`src/rtl/mem_arbiter.sv`:
```
// mem_arbiter: round-robin arbiter sharing one single-port RAM between
// instruction fetch (IF) and load/store (LS), one access in flight.
//
// Ports:
//   clk, a_reset             clock, async active-high reset
//   if_req/if_addr           fetch request (read only)
//   if_gnt/if_rvalid/if_rdata
//   ls_req/ls_we/ls_be/ls_addr/ls_wdata   load/store request
//   ls_gnt/ls_rvalid/ls_rdata
//   mem_en/mem_we/mem_be/mem_addr/mem_wdata/mem_rdata   RAM side
module mem_arbiter #(
  parameter int ADDR_WIDTH  = 31,
  parameter int DATA_WIDTH  = 32,
  parameter int MEM_LATENCY = 1
) (
  input  logic                    clk,
  input  logic                    a_reset,
  input  logic                    if_req,
  input  logic [ADDR_WIDTH-1:0]   if_addr,
  output logic                    if_gnt,
  output logic                    if_rvalid,
  output logic [DATA_WIDTH-1:0]   if_rdata,
  input  logic                    ls_req,
  input  logic                    ls_we,
  input  logic [DATA_WIDTH/8-1:0] ls_be,
  input  logic [ADDR_WIDTH-1:0]   ls_addr,
  input  logic [DATA_WIDTH-1:0]   ls_wdata,
  output logic                    ls_gnt,
  output logic                    ls_rvalid,
  output logic [DATA_WIDTH-1:0]   ls_rdata,
  output logic                    mem_en,
  output logic                    mem_we,
  output logic [DATA_WIDTH/8-1:0] mem_be,
  output logic [ADDR_WIDTH-1:0]   mem_addr,
  output logic [DATA_WIDTH-1:0]   mem_wdata,
  input  logic [DATA_WIDTH-1:0]   mem_rdata
);

  localparam int BW = DATA_WIDTH / 8;
  localparam logic [1:0] CNT_INIT = 2'(MEM_LATENCY - 1);

  typedef enum logic [1:0] {
    IDLE,
    ISSUE,
    WAIT,
    RESP
  } state_t;

  state_t state_q, state_d;
  logic [1:0] cnt_q, cnt_d;

  // owner/last: 0 = IF, 1 = LS
  logic owner_q;
  logic last_q;
  logic cap;
  logic win_ls;

  logic                  we_q;
  logic [BW-1:0]         be_q;
  logic [ADDR_WIDTH-1:0] addr_q;
  logic [DATA_WIDTH-1:0] wdata_q;

  always_comb begin
    state_d = state_q;
    cnt_d   = cnt_q;
    cap     = 1'b0;
    win_ls  = 1'b0;
    unique case (state_q)
      IDLE: begin
        if (if_req || ls_req) begin
          cap     = 1'b1;
          // on conflict the side not granted last time wins
          win_ls  = ls_req && (!if_req || !last_q);
          state_d = ISSUE;
        end
      end
      ISSUE: begin
        cnt_d   = CNT_INIT;
        state_d = (MEM_LATENCY == 1) ? RESP : WAIT;
      end
      WAIT: begin
        cnt_d = cnt_q - 2'd1;
        if (cnt_q == 2'd1) state_d = RESP;
      end
      RESP: state_d = IDLE;
      default: state_d = IDLE;
    endcase
  end

  always_ff @(posedge clk or posedge a_reset) begin
    if (a_reset) begin
      state_q <= IDLE;
      cnt_q   <= 2'd0;
      owner_q <= 1'b0;
      last_q  <= 1'b0;
      we_q    <= 1'b0;
      be_q    <= '0;
      addr_q  <= '0;
      wdata_q <= '0;
    end else begin
      state_q <= state_d;
      cnt_q   <= cnt_d;
      if (cap) begin
        owner_q <= win_ls;
        last_q  <= win_ls;
        we_q    <= win_ls && ls_we;
        be_q    <= win_ls ? ls_be : '1;
        addr_q  <= win_ls ? ls_addr : if_addr;
        wdata_q <= win_ls ? ls_wdata : '0;
      end
    end
  end

  logic iss;
  logic rsp;

  assign iss = (state_q == ISSUE);
  assign rsp = (state_q == RESP);

  assign mem_en    = iss;
  assign mem_we    = iss && we_q;
  assign mem_be    = be_q;
  assign mem_addr  = addr_q;
  assign mem_wdata = wdata_q;

  assign if_gnt    = iss && !owner_q;
  assign ls_gnt    = iss && owner_q;
  assign if_rvalid = rsp && !owner_q;
  assign ls_rvalid = rsp && owner_q;

  // stores complete with zero data
  assign if_rdata = if_rvalid ? mem_rdata : '0;
  assign ls_rdata = (ls_rvalid && !we_q) ? mem_rdata : '0;

endmodule

```
`config.mk`:
```
export PLATFORM = asap7
export DESIGN_NAME = mem_arbiter
export DESIGN_NICKNAME = d
export VERILOG_FILES = /design/src/rtl/mem_arbiter.sv
export SDC_FILE = /design/constraint.sdc
export NUM_CORES = 1
export LEC_CHECK = 0
export ABC_AREA = 0
export BUFFER_PORTS_ARGS = -buffer_cell BUFx2_ASAP7_75t_R
export CAP_MARGIN = 40
export CORE_UTILIZATION = 30
export CORNER = BC
export DETAILED_ROUTE_END_ITERATION = 8
export SLEW_MARGIN = 0
export SYNTH_ARGS = -nofsm -noshare
export SYNTH_HDL_FRONTEND = slang
export SYNTH_SLANG_ARGS = --single-unit
```
`constraint.sdc`:
```
# times in ps, capacitances in fF
create_clock -name clk -period 310 [get_ports clk]
set_input_delay 31 -clock clk [delete_from_list [all_inputs] [get_ports clk]]
set_output_delay 31 -clock clk [all_outputs]
set_load 2 [all_outputs]
```
`asap7_excerpts/config.mk`:
```
# Some lines of asap7/config.mk
# A value set with ?= is a default, which the design's own settings replace.
export DONT_USE_CELLS          = *x1p*_ASAP7* *xp*_ASAP7*
export DONT_USE_CELLS          += SDF* ICG*
export IO_PLACER_H             ?= M4
export IO_PLACER_V             ?= M5
export PLACE_DENSITY ?= 0.60
export MIN_ROUTING_LAYER       ?= M2
export MIN_CLK_ROUTING_LAYER   ?= M4
export MAX_ROUTING_LAYER       ?= M7
```
`asap7_excerpts/tech.lef`:
```
# Some lines of asap7/lef/asap7_tech_1x_201209.lef
LAYER M1
  TYPE ROUTING ;
  DIRECTION VERTICAL ;
  PITCH 0.036 ;
  WIDTH 0.018 ;
END M1
LAYER M2
  TYPE ROUTING ;
  DIRECTION HORIZONTAL ;
  WIDTH 0.018 ;
  PITCH 0.045 0.036 ;
END M2
LAYER M3
  TYPE ROUTING ;
  DIRECTION VERTICAL ;
  PITCH 0.036 ;
  WIDTH 0.018 ;
END M3
LAYER M4
  TYPE ROUTING ;
  DIRECTION HORIZONTAL ;
  PITCH 0.048 ;
  WIDTH 0.024 ;
END M4
LAYER M5
  TYPE ROUTING ;
  DIRECTION VERTICAL ;
  PITCH 0.048 ;
  WIDTH 0.024 ;
END M5
LAYER M6
  TYPE ROUTING ;
  DIRECTION HORIZONTAL ;
  PITCH 0.064 ;
  WIDTH 0.032 ;
END M6
LAYER M7
  TYPE ROUTING ;
  DIRECTION VERTICAL ;
  PITCH 0.064 ;
  WIDTH 0.032 ;
  TYPE ROUTING ;
  DIRECTION VERTICAL ;
END M7
# Some lines of asap7/lef/asap7sc7p5t_28_R_1x_220121a.lef
SITE asap7sc7p5t
  CLASS CORE ;
  SIZE 0.054 BY 0.270 ;
END asap7sc7p5t
```
`asap7_excerpts/setRC.tcl`:
```
# Some lines of asap7/setRC.tcl
# Resistance in kohm and capacitance in fF, per um of wire. Final timing uses extracted values instead.
set_layer_rc -layer M2 -resistance 4.62311E-02 -capacitance 1.84542E-01
set_layer_rc -layer M3 -resistance 3.63251E-02 -capacitance 1.53955E-01
set_layer_rc -layer M4 -resistance 2.03083E-02 -capacitance 1.89434E-01
set_layer_rc -layer M5 -resistance 1.93005E-02 -capacitance 1.71593E-01
set_layer_rc -layer M6 -resistance 1.18619E-02 -capacitance 1.76146E-01
set_layer_rc -layer M7 -resistance 1.25311E-02 -capacitance 1.47030E-01
set_wire_rc -signal -resistance 3.23151E-02 -capacitance 1.73323E-01
set_wire_rc -clock -resistance 5.13971E-02 -capacitance 1.44549E-01
```
`asap7_excerpts/cells.lib`:
```
/* Parts of the Liberty data used for synthesis and timing (excerpt, values as in the source).
   Cells: for some kinds of gate, the type with the most total area after synthesis of run 1. Some
   cells of the worst setup path after synthesis of run 1 are included. Delay tables are given for
   some arcs of that path, cut to the rows and columns near its slews and loads. The other tables
   are samples, cut to their first index points. Units and nominal conditions, the same in each
   file, are given once. Everything else is left out. */
/* asap7/lib/NLDM/asap7sc7p5t_AO_RVT_FF_nldm_211120.lib.gz */
library (asap7sc7p5t_AO_RVT_FF_nldm_211120) {
  delay_model : table_lookup;
  capacitive_load_unit (1,ff);
  leakage_power_unit : "1pW";
  time_unit : "1ps";
  voltage_unit : "1V";
  nom_temperature : 0;
  nom_voltage : 0.77;
  operating_conditions (PVT_0P77V_0C) {
    process : 1;
    temperature : 0;
    voltage : 0.77;
  }
  cell (AO22x1_ASAP7_75t_R) {
    area : 0.13122;
    leakage_power () {
      value : 71.8776;
    }
    pin (Y) {
      direction : output;
      function : "(A1 * A2) + (B1 * B2)";
      max_capacitance : 46.08;
    }
    pin (A1) {
      direction : input;
      capacitance : 0.415121;
    }
    pin (A2) {
      direction : input;
      capacitance : 0.451093;
    }
    pin (B1) {
      direction : input;
      capacitance : 0.439486;
    }
    pin (B2) {
      direction : input;
      capacitance : 0.466129;
    }
  }
}
/* asap7/lib/NLDM/asap7sc7p5t_INVBUF_RVT_FF_nldm_220122.lib.gz */
library (asap7sc7p5t_INVBUF_RVT_FF_nldm_211120) {
  lu_table_template (delay_template_7x7_x1) {
    variable_1 : input_net_transition;
    variable_2 : total_output_net_capacitance;
  }
  cell (BUFx2_ASAP7_75t_R) {
    area : 0.0729;
    pin (Y) {
      direction : output;
      function : "A";
      max_capacitance : 92.16;
      timing () {
        related_pin : "A";
        timing_sense : positive_unate;
        timing_type : combinational;
        cell_rise (delay_template_7x7_x1) {
          index_1 ("10, 20, 40, 80");
          index_2 ("5.76, 11.52");
          values ( \
            "20.7855, 28.5441", \
            "23.4934, 31.2509", \
            "27.2907, 35.1222", \
            "32.3042, 40.0777" \
          );
        }
      }
    }
    pin (A) {
      direction : input;
      capacitance : 0.577042;
    }
  }
  cell (BUFx4f_ASAP7_75t_R) {
    area : 0.11664;
    pin (Y) {
      direction : output;
      function : "A";
      max_capacitance : 184.32;
      timing () {
        related_pin : "A";
        timing_sense : positive_unate;
        timing_type : combinational;
        cell_fall (delay_template_7x7_x1) {
          index_1 ("20, 40, 80");
          index_2 ("2.88, 5.76, 11.52");
          values ( \
            "17.5658, 19.7144, 23.497", \
            "22.1217, 24.4244, 28.3201", \
            "28.497, 30.9928, 35.071" \
          );
        }
      }
    }
    pin (A) {
      direction : input;
      capacitance : 1.08995;
    }
  }
  cell (INVx1_ASAP7_75t_R) {
    area : 0.04374;
    pin (Y) {
      direction : output;
      function : "!A";
      max_capacitance : 46.08;
      timing () {
        related_pin : "A";
        timing_sense : negative_unate;
        timing_type : combinational;
        cell_rise (delay_template_7x7_x1) {
          index_1 ("10, 20");
          index_2 ("2.88, 5.76");
          values ( \
            "12.5882, 20.1878", \
            "16.0743, 23.6779" \
          );
        }
      }
    }
    pin (A) {
      direction : input;
      capacitance : 0.683716;
    }
  }
}
/* asap7/lib/NLDM/asap7sc7p5t_OA_RVT_FF_nldm_211120.lib.gz */
library (asap7sc7p5t_OA_RVT_FF_nldm_211120) {
  cell (OA211x2_ASAP7_75t_R) {
    area : 0.11664;
    leakage_power () {
      value : 109.87;
    }
    pin (Y) {
      direction : output;
      function : "(A1 * B * C) + (A2 * B * C)";
      max_capacitance : 92.16;
    }
    pin (A1) {
      direction : input;
      capacitance : 0.541166;
    }
    pin (A2) {
      direction : input;
      capacitance : 0.570419;
    }
    pin (B) {
      direction : input;
      capacitance : 0.437017;
    }
    pin (C) {
      direction : input;
      capacitance : 0.447261;
    }
  }
}
/* asap7/lib/NLDM/asap7sc7p5t_SIMPLE_RVT_FF_nldm_211120.lib.gz */
library (asap7sc7p5t_SIMPLE_RVT_FF_nldm_250407) {
  lu_table_template (delay_template_7x7) {
    variable_1 : input_net_transition;
    variable_2 : total_output_net_capacitance;
  }
  cell (AND3x1_ASAP7_75t_R) {
    area : 0.08748;
    pin (Y) {
      direction : output;
      function : "(A * B * C)";
      max_capacitance : 46.08;
      timing () {
        related_pin : "B";
        timing_sense : positive_unate;
        timing_type : combinational;
        cell_rise (delay_template_7x7) {
          index_1 ("20, 40");
          index_2 ("2.88, 5.76");
          values ( \
            "26.653, 34.652", \
            "29.5257, 37.6974" \
          );
        }
      }
      timing () {
        related_pin : "C";
        timing_sense : positive_unate;
        timing_type : combinational;
        cell_rise (delay_template_7x7) {
          index_1 ("20, 40");
          index_2 ("0.72, 1.44, 2.88, 5.76");
          values ( \
            "19.0026, 21.6116, 26.0782, 34.0846", \
            "20.7297, 23.4116, 27.9541, 36.0842" \
          );
        }
      }
    }
    pin (A) {
      direction : input;
      capacitance : 0.653322;
    }
    pin (B) {
      direction : input;
      capacitance : 0.612447;
    }
    pin (C) {
      direction : input;
      capacitance : 0.645417;
    }
  }
}
/* asap7/lib/NLDM/asap7sc7p5t_SEQ_RVT_FF_nldm_220123.lib */
library (asap7sc7p5t_SEQ_RVT_FF_nldm_220123) {
  lu_table_template (delay_template_7x7) {
    variable_1 : input_net_transition;
    variable_2 : total_output_net_capacitance;
  }
  power_lut_template (passive_power_template_7x1) {
    variable_1 : input_transition_time;
  }
  cell (DFFASRHQNx1_ASAP7_75t_R) {
    area : 0.37908;
    leakage_power () {
      value : 190.671;
    }
    pin (QN) {
      direction : output;
      function : "IQN";
      max_capacitance : 46.08;
      timing () {
        related_pin : "CLK";
        timing_sense : non_unate;
        timing_type : rising_edge;
        cell_fall (delay_template_7x7) {
          index_1 ("5, 10");
          index_2 ("0.72, 1.44, 2.88, 5.76");
          values ( \
            "36.5224, 40.4407, 46.7566, 56.3899", \
            "38.0546, 41.9779, 48.2945, 57.9249" \
          );
        }
      }
    }
    pin (CLK) {
      direction : input;
      capacitance : 0.503152;
      internal_power () {
        when : "(!D * !RESETN * !SETN * !QN)";
        rise_power (passive_power_template_7x1) {
          index_1 ("5, 10, 20");
          values ( \
            "0.3345, 0.32966, 0.324972" \
          );
        }
      }
    }
    pin (D) {
      direction : input;
      capacitance : 0.623429;
    }
    pin (RESETN) {
      direction : input;
      capacitance : 0.802909;
    }
    pin (SETN) {
      direction : input;
      capacitance : 1.16446;
    }
    ff (IQN,IQNN) {
      clear : "!SETN";
      clocked_on : "CLK";
      next_state : "!D";
      preset : "!RESETN";
    }
  }
}
```
Word level (Yosys, flattened, before mapping)
Index checks and enable logic that the tools add are counted.
Word-level totals
  flip-flop bits (word level): 73
  bits in latches: 0
  bits in writable memories: 0
  bits in read-only memories: 0
  bits of input ports: 135
  output and inout bits: 137
  logic and storage cells: 43
  memories kept: 0
Cells by class
  add/subtract/negate cells: 1
  multiply operators: 0
  div/mod/pow operators: 0
  magnitude comparators: 0
  equality and inequality tests: 6
  shift operators: 0
  mux-type cells: 13
  bitwise operators: 0
  reduce and logical (&&, ||, !) cells: 16
Operator list (number)
  $mux W32: 3
  $mux W31: 1
  $logic_and A1 B1 Y1: 8
  $pmux W2 S4: 1
  $eq A2 B1 Y1 const B: 2
  $eq A2 B2 Y1 const B: 2
  $mux W1: 4
  $mux W2: 2
  $mux W4: 1
  $ne A2 B2 Y1 const B: 2
  $pmux W2 S2: 1
  $logic_not A1 Y1: 3
  $logic_not A2 Y1: 1
  $logic_or A1 B1 Y1: 2
  $reduce_and A2 Y1: 1
  $reduce_bool A2 Y1: 1
  $sub A2 B1 Y2 const B: 1

Longest topological paths before layout
Gate-level depths: netlist of run 1.
  depth after elaboration: 6
  mapped depth: 6
  depth with buffers taken out: 4

Least setup slack after synthesis of run 1
No wires, ideal clock.
  path kind: register -> output
  start point: reg state_q[1]
  end point: out ls_rdata[21]
  arrival: 161.2 ps
  data required time: 279.0 ps
  path slack: 117.8 ps
  stages on the path, launching flop included: 6
  path buffers: 2
  cell sequence: DFFASRHQNx1 BUFx4f INVx1 AND3x1 BUFx2 AND3x1
Between the ends
  longest elaborated chain between the ends: 4
Ends and longest elaborated chain
  start, declared: RTL line 49  | state_t state_q, state_d;
  start signal, assigned: RTL line 101  | state_q <= state_d;
  $eq A2 B2 Y1: RTL line 118  | assign rsp = (state_q == RESP);
  $logic_and A1 B1 Y1: RTL line 129  | assign ls_rvalid = rsp && owner_q;
  via ls_rvalid: RTL line 29  | output logic ls_rvalid,
  $logic_and A1 B1 Y1: RTL line 133  | assign ls_rdata = (ls_rvalid && !we_q) ? mem_rdata : '0;
  $mux W32: RTL line 133
  end, declared: RTL line 30  | output logic [DATA_WIDTH-1:0] ls_rdata,
The timed path passes the listed nets, and every way through them passes these cells.

Worst setup path in the final report of run 1
  start point: reg state_q[1]
  end point: out ls_rdata[22]
Between the ends
  longest elaborated chain between the ends: 4
Ends and longest elaborated chain (RTL line)
  $eq A2 B2 Y1: 118
  $logic_and A1 B1 Y1: 129
  $logic_and A1 B1 Y1: 133
  $mux W32: 133
Every way passes these cells.

Use of the excerpt's cells after synthesis of run 1
Instances and area
  DFFASRHQNx1: number 73, area 27.673 µm²
  AO22x1: number 33, area 4.330 µm²
  OA211x2: number 31, area 3.616 µm²
  INVx1: number 79, area 3.455 µm²
  AND3x1: number 39, area 3.412 µm²
  BUFx2: number 29, area 2.114 µm²
  BUFx4f: number 1, area 0.117 µm²
  types not in the excerpt (17): number 123, area 11.970 µm²
  all cells: number 408, area 56.687 µm²

Slew, load and delay along the worst setup path after synthesis of run 1
No wires, ideal clock.
Start of the path
  path kind: register -> output
  launch clock arrival: 0.0 ps
Arcs
  DFFASRHQNx1: pins CLK to QN, transitions rise to fall, input slew 0.0 ps, load capacitance 2.51 fF, arc delay 43.6 ps
  BUFx4f: pins A to Y, transitions fall to fall, input slew 24.8 ps, load capacitance 6.98 fF, arc delay 21.7 ps
  INVx1: pins A to Y, transitions fall to rise, input slew 12.5 ps, load capacitance 3.54 fF, arc delay 15.2 ps
  AND3x1: pins B to Y, transitions rise to rise, input slew 23.5 ps, load capacitance 3.67 fF, arc delay 29.4 ps
  BUFx2: pins A to Y, transitions rise to rise, input slew 26.2 ps, load capacitance 7.81 fF, arc delay 27.4 ps
  AND3x1: pins C to Y, transitions rise to rise, input slew 26.3 ps, load capacitance 2.00 fF, arc delay 23.9 ps
At the end point
  arrival: 161.2 ps
  data required time: 279.0 ps
  path slack: 117.8 ps

==> key figures, run 1 <==
Timing
  – Final Skew: 2.30 ps
  – Fin crit period: 276 ps
  – Fmax: 3620 MHz
  – Period utilization: 89.1%
  – Worst Max-Slew Pin Slew: 127 ps
  – Setup tns final: 0 ps
  – Slew Limit Fails: 0
  – Final setup margin: 33.8 ps
  – Setup-failing EPs final: 0
  – Hold Fails Final Rpt: 0
  – Slew HR: 60.2%
  – RSZ-0062 raised after global routing: false

Worst setup path
  – Critical path required time: 279 ps
  – Worst reg-to-reg path cell count: 5
  – Worst-path maximum fanout: 33
  – Crit path DAT: 245 ps
  – Startpoint Class: flop
  – CP endpoint kind: output port
  – Setup CP Type: flop to output port

Place
  – Port bufs: 271
  – RePlAce Congestion: 0.547
  – Dpl ws: 86.9 ps
  – Cells after DPL: 823
  – DP HPWL: 1320 µm
  – Placed cell areas: 80.5 µm²

Clock network
  – Clock latency on the worst-skew pair: 46 ps
  – TritonCTS buffer count: 9
  – Sink Count: 73
  – CTS root buf: BUFx4
  – Clock Path Buffers: 2
  – Reg clk slew, reported paths: 17 ps
  – # Post-CTS Setup Buffers: 0
  – Post-CTS Resized: 0
  – CTS tree: built
  – Htree depth: 3
  – Post-CTS Hold Fix Bufs: 37

Final layout
  – Final net count: 906
  – # diodes: 0
  – Fin cells: 876
  – Fraction of layout cells with a size suffix above 1: 51.8%
  – Area Growth Syn to Fin: 50.2%
  – Design area: 85.1 µm²

Power and ir drop
  – Switching share of power: 38.2%
  – Sequential power share: 32.5%
  – Clock power frac: 12.9%
  – Switching pwr: 0.000809 W
  – Pwr dens: 24900 nW/µm²
  – Power, Total: 0.00212 W
  – Logic pwr share: 54.7%
  – Internal power: 0.00131 W
  – Maximum vdd drop: 4330 µV
  – Pleak: 42.2 nW

Synth
  – Compound-Gate Fraction of Synth Area: 16.5%
  – Yosys Warn Count: 1
  – Ys flop type: DFFASRHQNx1
  – #FFs+latches synth: 73
  – Largest family of logic cells by synthesized area: simple AND/OR/NAND/NOR gates
  – Simple-Gate Fraction of Synth Area: 22.6%
  – Seq/Total Area, Yosys: 48.8%
  – Synth cell types: 24
  – Mapped cell area: 56.7 µm²
  – Syn Inst Count: 408
  – FFs w/ async S/R, synth: 100%
  – Xor-xnor portion of the synthesized cell area: 0.566%
  – Syn_area_per_cell: 0.139 µm²
  – Adder-cell share of the synthesized area: 0%

Status
  – Status: completed

Route
  – Via density per instance: 6.16
  – Vias after detailed routing: 5395
  – Routed len/inst: 1.94 µm
  – TritonRoute pass-1 iters: 4
  – Routed wire length: 1700 µm
  – Detailed Route Iter0 Violations: 97
  – Drt drc: 0
  – Antenna Nets Post-Route: 0

Die
  – IO Pins: 272
  – Die area: 248 µm²
  – Die height: 15.7 µm
  – Starting Density: 30.6%
  – Die Wd: 15.7 µm
  – Placement Rows: 50
  – Core region area: 185 µm²

Global route
  – Vias in the first global route: 5348
  – Total congestion overflow: 0
  – GRT Util Overall: 8.19%
  – Largest net degree at the start of global routing: 70
  – First-pass GRT wire length: 2620 µm

Min path
  – Worst hold path class: input port to async pin

Job
  – Max_cap viols: 0
layout by cell type (no fill, tap or decap), drive strengths merged:
master     instances
AOI22              4
OA211             31
XNOR2              1
AND4               1
NAND3              1
AND3              39
OR4               31
AOI21              1
INV               82
TIEHI             73
OR3               32
XOR2               1
AO21               4
DFFASRHQN         73
AO32               1
OA21               1
OAI21              1
AO22              33
AND2              34
BUF              330
NAND2              2
cell usage after synthesis, types with 2 or more instances:
master	instances	share of area, %
AND2x2	34	5.2
AND3x1	39	6.0
AO21x1	4	0.62
AO22x1	33	7.6
AOI22x1	4	1.0
BUFx2	29	3.7
BUFx3	3	0.46
BUFx6f	4	1.0
DFFASRHQNx1	73	49
INVx1	79	6.1
NAND2x1	2	0.31
OA211x2	31	6.4
OR3x1	32	4.9
OR4x1	31	5.6
sequential cells by signal, summed over array words and instances (netlist names):
signal and count:
mem_wdata 32, mem_addr 31, mem_be 4, cnt_q 2
state_q 2, last_q 1, we_q 1
kinds of logic (layout without fill, tap and decap cells):
logic type | after synthesis | after routing
AND/OR/NAND/NOR | 140 | 140
buffers and inverters | 116 | 412
AO/OA/AOI/OAI | 76 | 76
flip-flops | 73 | 73
XOR/XNOR | 2 | 2
other | 1 | 73
final timing paths:
| check | from | end | slack [ps] |
|---|---|---|---|
| hold / removal | a_reset | mem_wdata[20] | 4 |
| hold reg to reg | mem_be[3] | mem_be[3] | 39 |
| max in group asynchronous | a_reset | mem_addr[24] | 216 |
| min in group clk | ls_wdata[31] | mem_wdata[31] | 5 |
| setup reg to reg | state_q[1] | mem_addr[25] | 97 |
| setup / recovery | state_q[1] | ls_rdata[22] | 34 |
layout make-up:
class / count / area, µm²
Fill cell: 973 / 100
Sequential cell: 73 / 27.7
Timing Repair Buffer: 317 / 23.5
Multi-Input combinational cell: 218 / 22.4
Inverter: 79 / 3.47
Tie cell: 73 / 3.19
Tap cell: 100 / 2.92
Clock buffer: 13 / 1.74
Clock inverter: 3 / 0.233
power by group through the flow:
stage	clock (W)	combinational [W]	sequential [W]
floorplan	0	0.000833	0.000680
global placement	0	0.00114	0.000695
detailed placement	0	0.00115	0.000699
CTS	0.000279	0.00116	0.000688
global route	0.000290	0.00121	0.000696
finish	0.000273	0.00116	0.000687
metal layers:
metal  vias up  part of all wire [%]  wire length (µm)  global-route usage, %
M1        2045                     -                 -                      -
M2        2783                    36               619                   17.6
M3         446                    45               758                   15.5
M4         121                    12               202                   2.97
M5           0                   7.2               123                   4.30
M6           0                     0                 0                      0
M7           -                     0                 0                      0
critical path, cell delays in order, from the launching register on:
cell	delay, ps
DFFASRHQNx1	70
INVx1	30
AND3x1	23
BUFx3	33
AND3x1	22
BUFx2	16
through the flow:
step / util, % / hold WS (ps)
finish: 46.0 / 3.56
global route: 46.0 / 1.83
CTS: 46.0 / 2.47
detailed placement: 43.5 / 38.7
global placement: 43.5 / 38.4
floorplan: - / 32.9
Note: power is estimated with default switching activity, not from simulation.
==> run 2: changes to the inputs <==
--- a/config.mk
+++ b/config.mk
@@ -11,6 +11,8 @@
 export CORE_UTILIZATION = 30
 export CORNER = BC
 export DETAILED_ROUTE_END_ITERATION = 8
+export GPL_TIMING_DRIVEN = 0
+export HOLD_SLACK_MARGIN = 2.0
 export SLEW_MARGIN = 0
 export SYNTH_ARGS = -nofsm -noshare
 export SYNTH_HDL_FRONTEND = slang
==> run 2 against run 1 <==
Worst setup slack gained 6.9 ps. Die area is the same. Final area grew 3.4%. Clock skew is essentially flat. Critical path depth grew 1. Total power grew 2.7%. Combinational power grew 7%.
==> key figures, run 2 (synthesis results as in run 1) <==
Clock network
  – Clock Path Buffers: 2 (unchanged)
  – CTS tree: built
  – CTS root buf: BUFx4
  – Clock latency on the worst-skew pair: 47 ps (about the same)
  – Sink Count: 73 (unchanged)
  – TritonCTS buffer count: 9 (unchanged)
  – Reg clk slew, reported paths: 19 ps (+2 ps)
  – Htree depth: 3 (unchanged)

Route
  – Vias after detailed routing: 5677 (+5.2%)
  – Routed len/inst: 2.02 µm (+3.7%)
  – Antenna Nets Post-Route: 0 (unchanged)
  – Detailed Route Iter0 Violations: 135 (+39%)
  – TritonRoute pass-1 iters: 3 (-1)
  – Via density per instance: 6.21 (+0.85%)
  – Routed wire length: 1840 µm (+8.2%)
  – Drt drc: 0 (unchanged)

Die
  – Core region area: 185 µm² (unchanged)
  – Starting Density: 30.6% (unchanged)
  – Die height: 15.7 µm (unchanged)
  – Die Wd: 15.7 µm (unchanged)
  – Die area: 248 µm² (unchanged)
  – Placement Rows: 50 (unchanged)
  – IO Pins: 272 (unchanged)

Worst setup path
  – Worst r2r src: state_q[1]
  – CP delay by family, top: buffers and inverters
  – Crit path DAT: 238 ps (-7 ps)
  – CP endpoint kind: output port
  – Crit path max-delay cell type: DFFASRHQNx1
  – Critical Path Start: state_q[1]
  – Setup CP Type: flop to output port
  – Startpoint Class: flop
  – Critical path required time: 279 ps (about the same)
  – Worst Path Buf+Inv: 4 (+1)
  – CP max stage delay: 49 ps (-21 ps)
  – CP Cell Sequence: BUFx4f, INVx1, AND3x1, BUFx2, AND3x1, BUFx2
  – Worst-path maximum fanout: 10 (-70%)

Power and ir drop
  – Pleak: 44.5 nW (+5.5%)
  – Pwr dens: 24700 nW/µm² (-0.66%)
  – Maximum vdd drop: 5470 µV (+26%)

Timing
  – RSZ-0062 raised after global routing: false
  – Hold Fails Final Rpt: 0 (unchanged)
  – Period utilization: 86.9% (-2.2 points)
  – Setup-failing EPs final: 0 (unchanged)
  – Setup tns final: 0 ps (unchanged)
  – Slew Limit Fails: 0 (unchanged)
  – Fmax: 3710 MHz (+2.6%)
  – Final Skew: 2.33 ps (+0.0267 ps)
  – Worst Max-Slew Pin Slew: 128 ps (+0.897 ps)
  – Slew HR: 59.9% (-0.28 points)
  – Fin crit period: 269 ps (-6.89 ps)

Final layout
  – # diodes: 0 (unchanged)
  – Design area: 88.0 µm² (+3.4%)
  – Max reg flops: 32 (unchanged)
  – Commonest non-fill, non-tap cell in the layout: BUFx2
  – Area Growth Syn to Fin: 55.3%
  – Fraction of layout cells with a size suffix above 1: 54.1% (+2.2 points)
  – Final net count: 944 (+4.2%)
  – Commonest cells after routing, fill and taps aside: 347 x BUFx2, 78 x INVx1, 73 x DFFASRHQNx1, 73 x TIEHIx1, 39 x AND3x1

Global route
  – Largest net degree at the start of global routing: 41 (-41%)
  – First-pass GRT wire length: 2760 µm (+5.4%)
  – Total congestion overflow: 0 (unchanged)
  – Vias in the first global route: 5586 (+4.5%)
  – GRT Util Overall: 8.70% (+0.51 points)

Place
  – DP HPWL: 1460 µm (+11%)
  – Port bufs: 271 (unchanged)
  – RePlAce Congestion: 0.556 (+1.6%)
  – Placed cell areas: 82.8 µm² (+3.0%)

Status
  – Status: completed

Job
  – Max_cap viols: 0 (unchanged)

Min path
  – Hold Path Origin: ls_wdata[0]
  – Worst hold path class: input port to flop
## run 2: changes by cell type in the layout (fill, tap and decap cells not counted), sizes merged
cell,previous run,this run
BUF,330,368
## run 2: per-layer routing
| metal | vias to the layer above | GRT usage, % | wire length (µm) |
|---|---|---|---|
| M1 | 2121 | - | - |
| M4 | 128 | 3.58 | 226 |
| M2 | 2985 | 18.0 | 632 |
| M5 | 0 | 4.86 | 153 |
| M7 | - | 0 | 0 |
| M6 | 0 | 0 | 0 |
| M3 | 443 | 16.5 | 830 |
## run 2: cell type report
cell class / count / area [µm²]
Sequential cell: 73 / 27.7
Timing Repair Buffer: 318 / 23.4
Clock buffer: 13 / 1.57
Tap cell: 100 / 2.92
Clock inverter: 3 / 0.262
Buffer: 37 / 3.08
Multi-Input combinational cell: 218 / 22.4
Fill cell: 983 / 97.1
Inverter: 79 / 3.47
Tie cell: 73 / 3.19
## run 2: metrics by stage
| stage | utilization (%) | std cells | hold WS [ps] | setup WS (ps) | total power, W |
|---|---|---|---|---|---|
| finish | 47.5 | 914 | 4.94 | 40.7 | 0.00218 |
| global route | 47.5 | 914 | 2.19 | 30.6 | 0.00226 |
| CTS | 47.2 | 905 | 2.97 | 39.7 | 0.00218 |
| detailed placement | 44.7 | 852 | 39.2 | 92.7 | 0.00192 |
| global placement | 44.6 | 851 | 38.5 | 95.9 | 0.00191 |
| floorplan | - | 480 | 32.9 | 118 | 0.00151 |
## run 2: what timing repair did
item	4_1_cts	5_1_grt
gates resized for setup	0	0
setup buffers	0	0
hold endpoints to repair	37	9
hold buffers	37	9
## run 2: worst min-delay path, cell delays in order
cell,delay (ps)
BUFx2,10
BUFx2,12
AO22x1,13
## run 2: path summary, 6_finish.rpt
check	end	slack, ps	cells after the start
setup / recovery	ls_rdata[15]	41	6
hold / removal	mem_wdata[0]	5	3
setup reg to reg	mem_wdata[4]	102	6
hold reg to reg	mem_be[3]	39	1
max in group asynchronous	last_q	230	4
min in group asynchronous	mem_wdata[13]	13	3
## run 2: power by group
part | switching [W] | total [W] | internal (W) | leakage [nW]
registers | 0.0000672 | 0.000676 | 0.000609 | 8.49
clock network | 0.000129 | 0.000259 | 0.000130 | 1.46
logic | 0.000639 | 0.00124 | 0.000601 | 34.5
==> run 3: changes to the inputs <==
--- a/config.mk
+++ b/config.mk
@@ -8,11 +8,13 @@
 export ABC_AREA = 0
 export BUFFER_PORTS_ARGS = -buffer_cell BUFx2_ASAP7_75t_R
 export CAP_MARGIN = 40
-export CORE_UTILIZATION = 30
+export CORE_UTILIZATION = 39
 export CORNER = BC
 export DETAILED_ROUTE_END_ITERATION = 8
 export GPL_TIMING_DRIVEN = 0
 export HOLD_SLACK_MARGIN = 2.0
+export MAX_ROUTING_LAYER = M5
+export PLACE_DENSITY = 0.73
 export SLEW_MARGIN = 0
 export SYNTH_ARGS = -nofsm -noshare
 export SYNTH_HDL_FRONTEND = slang
==> run 3 against run 2 <==
Cell count down 2.3%. Clock skew is 0.071 ps higher. Global-route usage grew 5.1 points. First-iteration DRC count up 39%. Fmax barely moved. Die area decreased by 20%. Largest cell class unchanged.
==> key figures, run 3 (synthesis results as in run 1) <==
Status
  – Status: completed

Worst setup path
  – Crit path max-delay cell type: DFFASRHQNx1
  – Critical path required time: 279 ps (about the same)
  – Worst-path maximum fanout: 10 (unchanged)
  – CP Cell Sequence: BUFx4f, INVx1, AND3x1, BUFx2, AND3x1, BUFx2
  – Setup CP Type: flop to output port
  – CP endpoint kind: output port
  – Crit path DAT: 238 ps (about the same)
  – Startpoint Class: flop
  – CP max stage delay: 49 ps (about the same)

Place
  – DP HPWL: 1400 µm (-4.5%)
  – Port bufs: 271 (unchanged)
  – RePlAce Congestion: 0.781 (+40%)
  – Placed cell areas: 82.5 µm² (-0.42%)

Clock network
  – Reg clk slew, reported paths: 17 ps (-2 ps)
  – TritonCTS buffer count: 9 (unchanged)
  – Sink Count: 73 (unchanged)
  – CTS root buf: BUFx4
  – Clock latency on the worst-skew pair: 46 ps (about the same)
  – # Post-CTS Setup Buffers: 0 (unchanged)
  – Htree depth: 3 (unchanged)
  – Clock Path Buffers: 2 (unchanged)
  – Post-CTS Resized: 0 (unchanged)
  – CTS tree: built

Final layout
  – Fraction of layout cells with a size suffix above 1: 53.5% (-0.51 points)
  – Area Growth Syn to Fin: 53.6%
  – Commonest non-fill, non-tap cell in the layout: BUFx2
  – Commonest cells after routing, fill and taps aside: 338 x BUFx2, 78 x INVx1, 73 x DFFASRHQNx1, 73 x TIEHIx1, 39 x AND3x1
  – Final net count: 935 (-0.95%)
  – Design area: 87.1 µm² (-1.1%)
  – Max reg flops: 32 (unchanged)
  – # diodes: 0 (unchanged)

Global route
  – Vias in the first global route: 5498 (-1.6%)
  – First-pass GRT wire length: 2670 µm (-3.1%)
  – GRT Util Overall: 13.8% (+5.1 points)
  – Total congestion overflow: 0 (unchanged)
  – Largest net degree at the start of global routing: 41 (unchanged)

Route
  – M3 routed WL: 792 µm (-4.6%)
  – Wire length on M4: 227 µm (+0.44%)
  – Routed len/inst: 1.96 µm (-2.8%)
  – Detailed Route Iter0 Violations: 187 (+39%)
  – Antenna Nets Post-Route: 0 (unchanged)
  – Vias after detailed routing: 5589 (-1.6%)
  – M2 wire length: 581 µm (-8.1%)
  – Routed wire length: 1750 µm (-5.0%)
  – Via density per instance: 6.26 (+0.77%)
  – TritonRoute pass-1 iters: 4 (+1)
  – Drt drc: 0 (unchanged)

Timing
  – Period utilization: 86.8% (about the same)
  – Slew HR: 63.4% (+3.5 points)
  – Setup-failing EPs final: 0 (unchanged)
  – Worst Max-Slew Pin Slew: 117 ps (-11.2 ps)
  – Setup tns final: 0 ps (unchanged)
  – Slew Limit Fails: 0 (unchanged)
  – Fin crit period: 269 ps (-0.196 ps)
  – Fmax: 3720 MHz (about the same)
  – Hold Fails Final Rpt: 0 (unchanged)
  – Final Skew: 2.40 ps (+0.0709 ps)
  – RSZ-0062 raised after global routing: false

Die
  – Die area: 198 µm² (-20%)
  – IO Pins: 272 (unchanged)
  – Starting Density: 39.8% (+9.2 points)
  – Placement Rows: 44 (-12%)
  – Die Wd: 14.1 µm (-11%)
  – Core region area: 142 µm² (-23%)
  – Die height: 14.1 µm (-11%)

Job
  – Max_cap viols: 0 (unchanged)

Power and ir drop
  – Power, Total: 0.00217 W (about the same)
  – Pwr dens: 25000 nW/µm² (+1.0%)
  – Pleak: 44.1 nW (-0.75%)
  – Maximum vdd drop: 4760 µV (-13%)

Min path
  – Worst hold path class: input port to async pin
run 3: changes by cell type in the layout (fill, tap and decap cells not counted), sizes merged:
cell	previous run	this run
BUF	368	359
run 3: power breakdown:
part           switching [W]  total, W  internal [W]  leakage [nW]
combinational       0.000635   0.00123      0.000599          34.1
clock               0.000128  0.000264      0.000137          1.52
sequential         0.0000667  0.000676      0.000609          8.49
run 3: stage by stage:
stage	utilization [%]	hold slack, ps	std cells	setup slack, ps
after floorplan	-	32.9	480	118
after detailed placement	57.9	38.8	840	93.0
after global placement	57.7	38.5	839	95.3
after global routing	61.1	2.80	893	32.1
final	61.1	4.71	893	40.8
after CTS	61.1	3.44	893	40.4
run 3: repair_timing:
action,in CTS,in global routing
endpoints found under the setup margin,0,0
hold endpoints to repair,37,0
hold buffers,37,0
run 3: worst paths after layout:
kind                               from       endpoint  slack (ps)  cells after the start
max                          state_q[1]   ls_rdata[13]          41                      6
min                             a_reset  mem_wdata[25]           5                      2
max reg2reg                  state_q[1]   mem_wdata[1]         104                      6
min reg2reg                   mem_be[2]      mem_be[2]          39                      1
max in group asynchronous       a_reset   mem_addr[30]         236                      3
min in group clk           ls_wdata[16]  mem_wdata[16]           5                      3
run 3: layout make-up:
cell class | instances | area (µm²)
Buffer | 37 | 3.08
Clock buffer | 13 | 1.63
Clock inverter | 3 | 0.248
Fill cell | 773 | 55.3
Inverter | 79 | 3.47
Multi-Input combinational cell | 218 | 22.4
Sequential cell | 73 | 27.7
Tap cell | 88 | 2.57
Tie cell | 73 | 3.19
Timing Repair Buffer | 309 | 22.8
run 3: critical path: cells and delay by family, from the launching register on:
family                 cells  cell delay (ps)
buffers and inverters      4               85
and+or+nand+nor            2               55
DFF                        1               49
run 3: layer usage:
layer / vias up / track usage (%) / part of all wire [%]
M1: 2103 / - / -
M2: 2880 / 22.2 / 33
M3: 476 / 20.7 / 45
M4: 130 / 3.34 / 13
M5: 0 / 5.91 / 8.5
M6: 0 / - / 0
M7: - / - / 0
